===== src/rtl/queue_fifo.sv =====
// Parametrised valid/ready FIFO with occupancy count, almost-full/empty flags,
// synchronous flush and registered, bypass or pipe flow modes.
module queue_fifo #(
  parameter int DATA_WIDTH   = 8,
  parameter int DEPTH        = 4,
  parameter int AFULL_LEVEL  = DEPTH - 1,
  parameter int AEMPTY_LEVEL = 1,
  parameter int MODE         = 0
) (
  input  logic                       clk,
  input  logic                       reset,
  input  logic                       flush,
  input  logic                       enq_valid,
  input  logic [DATA_WIDTH-1:0]      enq_data,
  output logic                       enq_ready,
  input  logic                       deq_ready,
  output logic                       deq_valid,
  output logic [DATA_WIDTH-1:0]      deq_data,
  output logic [$clog2(DEPTH+1)-1:0] count,
  output logic                       almost_full,
  output logic                       almost_empty
);

  localparam int PTR_W = (DEPTH > 1) ? $clog2(DEPTH) : 1;
  localparam int CNT_W = $clog2(DEPTH + 1);
  localparam logic [PTR_W-1:0] LAST_PTR   = PTR_W'(DEPTH - 1);
  localparam logic [CNT_W-1:0] FULL_CNT   = CNT_W'(DEPTH);
  localparam logic [CNT_W-1:0] AFULL_CNT  = CNT_W'(AFULL_LEVEL);
  localparam logic [CNT_W-1:0] AEMPTY_CNT = CNT_W'(AEMPTY_LEVEL);

  generate
    if (DEPTH < 2) begin : g_bad_depth
      $error("queue_fifo: DEPTH must be at least 2");
    end
    if (MODE > 2) begin : g_bad_mode
      $error("queue_fifo: MODE must be 0, 1 or 2");
    end
    if (AFULL_LEVEL > DEPTH) begin : g_bad_afull
      $error("queue_fifo: AFULL_LEVEL must not exceed DEPTH");
    end
  endgenerate

  logic [DATA_WIDTH-1:0] mem [DEPTH];
  logic [PTR_W-1:0]      head;
  logic [PTR_W-1:0]      tail;

  logic is_empty;
  logic is_full;
  logic bypass_active;
  logic enq_fire;
  logic deq_fire;
  logic pass_through;
  logic wr_en;
  logic rd_en;

  assign is_empty      = (count == '0);
  assign is_full       = (count == FULL_CNT);
  assign bypass_active = (MODE == 1) && is_empty;

  // In pipe mode a full queue still accepts when the head leaves this cycle.
  assign enq_ready = (MODE == 2) ? (!is_full || deq_ready) : !is_full;
  assign deq_valid = bypass_active ? enq_valid : !is_empty;
  assign deq_data  = bypass_active ? enq_data : mem[head];

  assign enq_fire     = enq_valid && enq_ready;
  assign deq_fire     = deq_valid && deq_ready;
  assign pass_through = bypass_active && enq_fire && deq_fire;
  assign wr_en        = enq_fire && !pass_through && !flush;
  assign rd_en        = deq_fire && !pass_through && !flush;

  assign almost_full  = (count >= AFULL_CNT);
  assign almost_empty = (count <= AEMPTY_CNT);

  always_ff @(posedge clk or negedge reset) begin
    if (!reset) begin
      head  <= '0;
      tail  <= '0;
      count <= '0;
      for (int i = 0; i < DEPTH; i++) begin
        mem[i] <= '0;
      end
    end else begin
      if (wr_en) begin
        mem[tail] <= enq_data;
      end
      if (flush) begin
        head  <= '0;
        tail  <= '0;
        count <= '0;
      end else begin
        if (wr_en) begin
          tail <= (tail == LAST_PTR) ? '0 : tail + PTR_W'(1);
        end
        if (rd_en) begin
          head <= (head == LAST_PTR) ? '0 : head + PTR_W'(1);
        end
        if (wr_en && !rd_en) begin
          count <= count + CNT_W'(1);
        end else if (rd_en && !wr_en) begin
          count <= count - CNT_W'(1);
        end
      end
    end
  end

endmodule


===== config.mk =====
export PLATFORM = ihp-sg13g2
export DESIGN_NAME = queue_fifo
export DESIGN_NICKNAME = d
export VERILOG_FILES = /design/src/rtl/queue_fifo.sv
export SDC_FILE = /design/constraint.sdc
export NUM_CORES = 1
export LEC_CHECK = 0
export BUFFER_PORTS_ARGS = -buffer_cell sg13g2_buf_2
export CORE_MARGIN = 24
export CORE_UTILIZATION = 50
export DETAILED_ROUTE_END_ITERATION = 8
export HOLD_SLACK_MARGIN = 0.08
export PLACE_DENSITY = 0.76
export SYNTH_ARGS = -nofsm -noshare
export SYNTH_HDL_FRONTEND = slang
export SYNTH_SLANG_ARGS = --single-unit

===== constraint.sdc =====
create_clock -name clk -period 1 [get_ports clk]
set_input_delay 0.15 -clock clk [delete_from_list [all_inputs] [get_ports clk]]
set_output_delay 0.15 -clock clk [all_outputs]
set_load 0.005 [all_outputs]

* Yosys cells after proc, flatten, opt, wreduce, memory -nomap -nowiden
Index checks and enable logic that the tools add are counted.
** Cells by class
- Shift-type cells :: 0
- Reduce and logical (&&, ||, !) cells :: 16
- Bitwise gates (word level) :: 2
- Div/mod/pow operators :: 0
- Muxes and demuxes :: 15
- Equality and inequality tests :: 3
- Order comparisons :: 5
- $mul :: 0
- Add/subtract/negate cells :: 4
** Operators by type and width (number)
- bitwise mux 32 bit :: 1
- 2-to-1 mux 8 bit :: 3
- binary-select mux 8 bit (select 2 bit) :: 1
- demux 8 bit (select 2 bit) :: 1
- 2-to-1 mux 2 bit :: 6
- 2-to-1 mux 3 bit :: 3
- logical AND 1 bit :: 7
- >= comparator 3 bit (second input constant) :: 2
- inverter 2 -> 3 bit :: 2
- logical NOT 1 bit :: 5
- adder 2 x 1 -> 2 bit (second input constant) :: 2
- equality test 2 bit (second input constant) :: 2
- nonzero test 2 bit :: 2
- adder 3 x 1 -> 3 bit (second input constant) :: 1
- equality test 3 bit (second input constant) :: 1
- >= comparator 3 x 2 -> 1 bit (second input constant) :: 1
- less-or-equal comparator 3 x 1 -> 1 bit (second input constant) :: 1
- logical NOT 3 bit :: 1
- less-than comparator 3 x 1 -> 1 bit (second input constant) :: 1
- nonzero test 3 bit :: 1
- subtractor 3 x 1 -> 3 bit (second input constant) :: 1
** Word-level totals
- Memories kept :: 0
- Output and inout port bits :: 15
- Bits in registers :: 39
- Memory bits (writable) :: 0
- Input port bits :: 13
- Bits in read-only memories :: 0
- Latch bits :: 0

* Depth between registers and ports, before layout
Gate-level depths: netlist (run 1).
- Depth after elaboration :: 9
- Gate-level depth with buffers :: 6

* Worst setup path after synthesis (run 1)
No wires, ideal clock.
- Kind :: register to register
- Start point :: register count[2]
- End point :: register mem[0] (netlist bit)
- Path buffers :: 1
- Stages on the path, launching flop included :: 6
- Setup time :: 0.122 ns
- Setup slack :: 0.037 ns
- Arrival :: 0.841 ns
- Cells stage by stage :: dfrbpq_1 nor2b_2 a21oi_2 nand4_1 buf_4 mux2_1
** Between the ends
- Longest elaborated chain between the ends :: 4
** RTL lines
- start, declared :: line 19 : output logic [$clog2(DEPTH+1)-1:0] count,
- start signal, assigned :: line 98 : count <= count + CNT_W'(1);
- start signal, assigned :: line 100 : count <= count - CNT_W'(1);
- equality test 3 bit :: line 57 : assign is_full = (count == FULL_CNT);
- logical NOT 1 bit :: line 61 : assign enq_ready = (MODE == 2) ? (!is_full || deq_ready) : !is_full;
- logical AND 1 bit :: line 65 : assign enq_fire = enq_valid && enq_ready;
- logical AND 1 bit :: line 68 : assign wr_en = enq_fire && !pass_through && !flush;
- end signal, assigned by index :: line 84 : mem[tail] <= enq_data;
- end, declared :: line 43 : logic [DATA_WIDTH-1:0] mem [DEPTH];
Every way passes these cells.
A chain may end at the register's enable or synchronous reset.

* Worst setup path in the final report (run 1)
- Start point :: register head[0]
- End point :: output deq_data[1]
** Between the ends
- Longest elaborated chain between the ends :: 4
** RTL lines
- start, declared :: line 44 : logic [PTR_W-1:0] head;
- start signal, assigned :: line 95 : head <= (head == LAST_PTR) ? '0 : head + PTR_W'(1);
- inverter 2 -> 3 bit (not written as such) :: line 63 : assign deq_data = bypass_active ? enq_data : mem[head];
- binary-select mux 8 bit (select 2 bit) :: line 63
- 2-to-1 mux 8 bit (not written as such) (2 in series) :: line 63
- end, declared :: line 18 : output logic [DATA_WIDTH-1:0] deq_data,
Every way passes these cells. The select of a mux whose other input is x is not followed.

==> results of run 1 <==
per-stage QoR:
| step | setup slack [ns] | std cells | setup TNS [ns] |
|---|---|---|---|
| 2_1_floorplan | 0.03709 | 133 | 0 |
| 3_3_place_gp | 0.04837 | 175 | 0 |
| 3_5_place_dp | 0.01175 | 175 | 0 |
| 4_1_cts | -0.02918 | 185 | -0.1529 |
| 5_1_grt | -0.05828 | 188 | -0.8318 |
| 6_report | 0.003188 | 188 | 0 |
registers in the layout (all words and copies together), names as in the netlist:
name,flops
mem,32
tail,2
count,3
head,2
power breakdown:
group	switching, mW	total [mW]	internal, mW
clock	0.338	0.670	0.332
sequential	0.128	2.72	2.59
combinational	0.172	0.536	0.363
cell families (layout without fill, tap and decap cells):
| kind of cell | Yosys count | in the layout | share of synthesized area |
|---|---|---|---|
| buffers and inverters | 13 | 68 | 0.04203 |
| XOR/XNOR | 3 | 3 | 0.01293 |
| AND/OR/NAND/NOR | 26 | 26 | 0.07220 |
| AO/OA/AOI/OAI | 10 | 10 | 0.03178 |
| multiplexers | 42 | 42 | 0.2737 |
| flip-flops | 39 | 39 | 0.5674 |
metal layers:
layer / routed length, microns / share of wire
Metal5: 9 / 0.0016
Metal4: 98 / 0.017
Metal3: 2396 / 0.42
Metal2: 3181 / 0.56
worst max-delay path, cell delays in order (launching register included):
cell and delay (ns):
dfrbpq_2 0.21, buf_8 0.10, mux4_1 0.22, buf_2 0.08
cell usage in the layout, fill, tap and decap left out:
cell / Yosys / layout
nor2b_1: 1 / 1
nor2b_2: 1 / 1
nand4_1: 1 / 1
o21ai_1: 5 / 5
or3_2: 2 / 2
mux2_1: 34 / 34
a22oi_1: 1 / 1
buf_4: 5 / 17
nand3b_1: 3 / 3
a221oi_1: 1 / 1
a21o_1: 1 / 1
dfrbpq_2: 0 / 3
a21oi_2: 1 / 1
buf_1: 2 / 15
xor2_1: 2 / 2
xnor2_1: 1 / 1
and2_1: 1 / 1
buf_2: 1 / 30
buf_8: 1 / 1
dfrbpq_1: 39 / 36
a21oi_1: 1 / 1
nor2_1: 8 / 8
nand2b_1: 1 / 1
or2_1: 1 / 1
mux4_1: 8 / 8
inv_1: 4 / 5
nand3_1: 4 / 4
nand2_1: 3 / 3
cell type report:
type,instances,area [sq um],area share
inverters,4,21.77,0.005568
clock buffers,9,130.6,0.03341
flip-flops and latches,39,1916,0.4900
clock inverters,1,5.443,0.001392
multi-input cells,81,1315,0.3364
repair buffers,54,520.7,0.1332
how the worst max path moves through the flow:
stage	end	slack, ns	cells after the start
2_1_floorplan	mem[0]	0.04	5
3_3_place_gp	mem[3]	0.05	5
3_5_place_dp	mem[0]	0.01	5
4_1_cts	deq_data[0]	-0.03	3
5_1_grt	deq_data[1]	-0.06	3
6_report	deq_data[1]	0.003	3
timing repair:
item,CTS,global route
endpoints found under the setup margin,8,38
hold buffers,0,0
gates resized for setup,8,9
setup buffers,0,3
cloned,0,0
pin swaps,0,5
==> impl_metrics.csv, run 1 <==
group,metric,value,unit
cts,clk_latency,0.22,ns
logic_synthesis,yosysTopAreaCellShare,0.5674,
worst_setup_path,timing.reg2reg.setup_slack,0.05,ns
layout,drive_gt1_frac,0.2926,
drt,final_antenna_net_count,0,
logic_synthesis,ys_top_cells_by_area,"dfrbpq_1 (57%), mux2_1 (18%), mux4_1 (9.1%)",
placed_design,io_buffers,27,
drt,wl_per_cell,30.24,microns
logic_synthesis,ys_seq_elements,39,
pwr,ir_worst_vdd,4471,uV
logic_synthesis,synth_warnings,1,
layout,nNetsFinal,202,
layout,antenna_cells,0,
sta,drv_fanout,0,
worst_setup_path,worstPathRequired,0.85,ns
worst_setup_path,worstSetupStartpointType,"flop",
worst_setup_path,worst-setup-path-type,"reg2out",
sta,hold_violations,0,
pwr,finalPower,3.924,mW
placed_design,gp_congestion,0.4940,
placed_design,place_area,0.003692,sq mm
floorplanning,start_util,0.5199,
hold_path,hp-class,"in2async",
grt,top_usage_layer,"Metal2",
layout,area_growth_syn_to_layout,16.11,%
sta,max_freq,1003,MHz
pwr,leakagePower,188.6,nW
cts,cts.path.max_buffers,2,
drt,via_per_inst,6.452,
worst_setup_path,crit_fanout,6,
placed_design,dp_hpwl,4.442,mm
grt,grt_pass1_vias,1316,
layout,final.fill_count,314,
sta,final.setup_skew,0.004769,ns
sta,rsz0062_at_grt,"yes",
layout,post-route-util,0.6036,
drt,dr.pass1.iters,4,
layout,stdcell_area,0.003910,sq mm
logic_synthesis,synth_cell_types,27,
grt,grt_pass1_wl,9.122,mm
worst_setup_path,r2r_cells,5,
sta,fin_crit_sh,0.9968,
grt,grt_usage,0.04830,
pwr,p_per_area,1004,mW/mm^2
logic_synthesis,ys_seq_area_frac,0.5674,
logic_synthesis,synth_ff_type,"dfrbpq_1",
floorplanning,die-width,130.1,microns
floorplanning,rows,21,
logic_synthesis,synth_area,0.003368,sq mm
worst_setup_path,rr_endpoint,"mem[31]",
drt,drtIter0Drc,43,
logic_synthesis,avgSynthCellArea,25.32,sq um
cts,htree_num_levels,3,
cts,clk_transition_reported_paths,0.04,ns
logic_synthesis,synth.net_count,146,
floorplanning,taps,0,
cts,cts.sinks,39,
sta,slew_headroom,0.9060,
sta,holdWs,0.1420,ns
floorplanning,die_h,130.1,microns
grt,grt_max_degree,9,
grt,antenna_found_initial,0,
floorplanning,io_pins,28,
flow_run,max_cap_viol_count,0,
drt,drc,0,
cts,clockRootBuffer,"buf_4",
sta,worst_slew_pin_slew,0.2357,ns
run_status,status,"complete, no violations",
floorplanning,core-area,0.006477,sq mm
worst_setup_path,timing.rr.start,"count[2]",
cts,numCtsBuffers,9,
sta,slew_viol_final,0,
cts,cts_tree,"done",
worst_setup_path,startpoint,"head[0]",
logic_synthesis,yosys.area.top_type,"dfrbpq_1",
worst_setup_path,cp-end-kind,"primary output",
grt,grt_use_metal4,0,
drt,routed_wl,5.686,mm
drt,vias,1213,
grt,grt_use_metal2,0.1315,
grt,overflow,0,
logic_synthesis,post_synth_inst_count,133,
logic_synthesis,synth.most_common_cell,"dfrbpq_1",
sta,min_period,0.9968,ns
worst_setup_path,worstPathArrival,0.85,ns
logic_synthesis,synth_common_cells,"dfrbpq_1 (39), mux2_1 (34), mux4_1 (8), nor2_1 (8)",
floorplanning,die_area,0.01692,sq mm
grt,grt_util_metal3,0.06904,
sta,setup_violations,0,
Power figures use the tool's default switching activity.
==> run 2: changes to the inputs <==
Settings changed: CORE_UTILIZATION 50 to 35, PLACE_DENSITY 0.76 to default.
==> run 2 against run 1 <==
  * Sequential cell count unchanged
  * Global-route usage is 0.90 points lower
  * Die area grew 26%
  * Largest cell class unchanged
  * Highest routed layer is now Metal4
==> impl_metrics.csv, run 2 (synthesis results as in run 1) <==
group,metric,value,unit
drt,wl_per_cell,31.07,microns
worst_setup_path,path_delay_family,"multiplexers",
floorplanning,die-width,146.1,microns
sta,max_freq,1004,MHz
layout,largest_reg_flops,32,
cts,clockRootBuffer,"buf_4",
worst_setup_path,worstPathArrival,0.85,ns
worst_setup_path,worstSetupStartpointType,"flop",
layout,layout_commonest_cell,"dfrbpq_1",
pwr,ir_worst_vdd,4843,uV
sta,worst_slew_pin_slew,0.2249,ns
drt,drtIter0Drc,52,
placed_design,gp_congestion,0.5077,
sta,fin_crit_sh,0.9961,
floorplanning,taps,0,
layout,layoutNonFillerInstCount,188,
floorplanning,core-area,0.009253,sq mm
layout,antenna_cells,0,
sta,slew_headroom,0.9103,
layout,nNetsFinal,202,
cts,clk_latency,0.22,ns
layout,stdcell_area,0.003934,sq mm
placed_design,dp_hpwl,4.540,mm
worst_setup_path,crit_fanout,8,
drt,via_per_inst,6.356,
sta,final.setup_skew,0.003351,ns
worst_setup_path,worst-setup-path-type,"reg2out",
floorplanning,rows,25,
grt,grt_max_degree,9,
cts,htree_num_levels,3,
grt,grt_usage,0.03930,
placed_design,place_area,0.003694,sq mm
grt,antenna_found_initial,0,
grt,overflow,0,
run_status,status,"complete, no violations",
worst_setup_path,path_cells,"buf_16 -> mux4_1 -> buf_2",
sta,min_period,0.9961,ns
sta,finalSetupTns,0,ns
sta,drv_fanout,0,
drt,drc,0,
layout,area_growth_syn_to_layout,16.81,%
drt,dr.pass1.iters,4,
floorplanning,io_pins,28,
floorplanning,start_util,0.3639,
cts,cts_hold_buf,0,
sta,slew_viol_final,0,
sta,rsz0062_at_grt,"yes",
placed_design,io_buffers,27,
worst_setup_path,critical_path_buf_inv_count,2,
drt,final_antenna_net_count,0,
floorplanning,die_area,0.02134,sq mm
drt,vias,1195,
flow_run,max_cap_viol_count,0,
sta,setup_violations,0,
worst_setup_path,worstPathRequired,0.85,ns
worst_setup_path,cp-end-kind,"primary output",
grt,grt_pass1_wl,9.115,mm
layout,largest_register,"mem",
floorplanning,die_h,146.1,microns
cts,clk_transition_reported_paths,0.04,ns
worst_setup_path,cpPeakStageDelay,0.23,ns
drt,routed_wl,5.842,mm
cts,cts.sinks,39,
placed_design,dp.cells,175,
hold_path,hp-class,"in2reg",
layout,layout_common_cells,"dfrbpq_1 (37), mux2_1 (34), buf_2 (31)",
cts,cts.path.max_buffers,2,
pwr,leakagePower,358.0,nW
cts,numCtsBuffers,9,
cts,cts_tree,"done",
grt,grt_pass1_vias,1300,
layout,reg_top3,"mem x32, count x3",
layout,drive_gt1_frac,0.2872,
worst_setup_path,crit_slowest_cell,"mux4_1",
sta,hold_violations,0,
pwr,p_per_area,999.7,mW/mm^2
-- run 2: path summary, 6_finish.rpt --
path	startpoint	slack, ns	depth (start not counted)	to
worst max-delay path	head[0]	0.004	3	deq_data[4]
worst max register to register	count[2]	0.04	5	mem[5]
min in group asynchronous	reset	0.16	1	mem[31]
worst min register to register	mem[15]	0.32	1	mem[15]
max in group asynchronous	reset	0.47	3	mem[3]
worst min-delay path	enq_data[2]	0.14	2	mem[2]
-- run 2: area by class of cell --
type                            instances  area, sq um
Clock inverter                          1        5.443
Inverter                                4        21.77
Multi-Input combinational cell         81         1315
Sequential cell                        39         1914
Clock buffer                            9        130.6
Fill cell                             542         5320
Timing Repair Buffer                   54        546.1
-- run 2: layer usage --
metal,routed length [microns],vias to the layer above,global-route usage
Metal4,44,0,0
Metal1,-,629,-
Metal3,2666,12,0.06243
Metal5,0,-,0
Metal2,3131,554,0.09885
-- run 2: stage by stage --
stage                 util  setup slack [ns]  power (mW)  hold WS, ns
finish              0.4251          0.003886       3.933       0.1393
global route        0.4251          -0.04675       4.113       0.1224
CTS                 0.4200          -0.01425       3.967       0.1306
detailed placement  0.3992         -0.007632       3.286       0.3105
global placement    0.3976           0.05511       3.249       0.3086
floorplan                -           0.03709       3.059       0.2470
-- run 2: what timing repair did --
item                       CTS  global route
pin swaps                    0             4
gates cloned                 0             0
setup buffers                1             2
gates resized for setup      8             8
setup endpoints to repair   26            41
-- run 2: power breakdown --
part           switching, mW  total, mW  internal, mW
Clock                  0.339      0.672         0.332
Combinational          0.182      0.549         0.366
Sequential             0.124       2.71          2.59
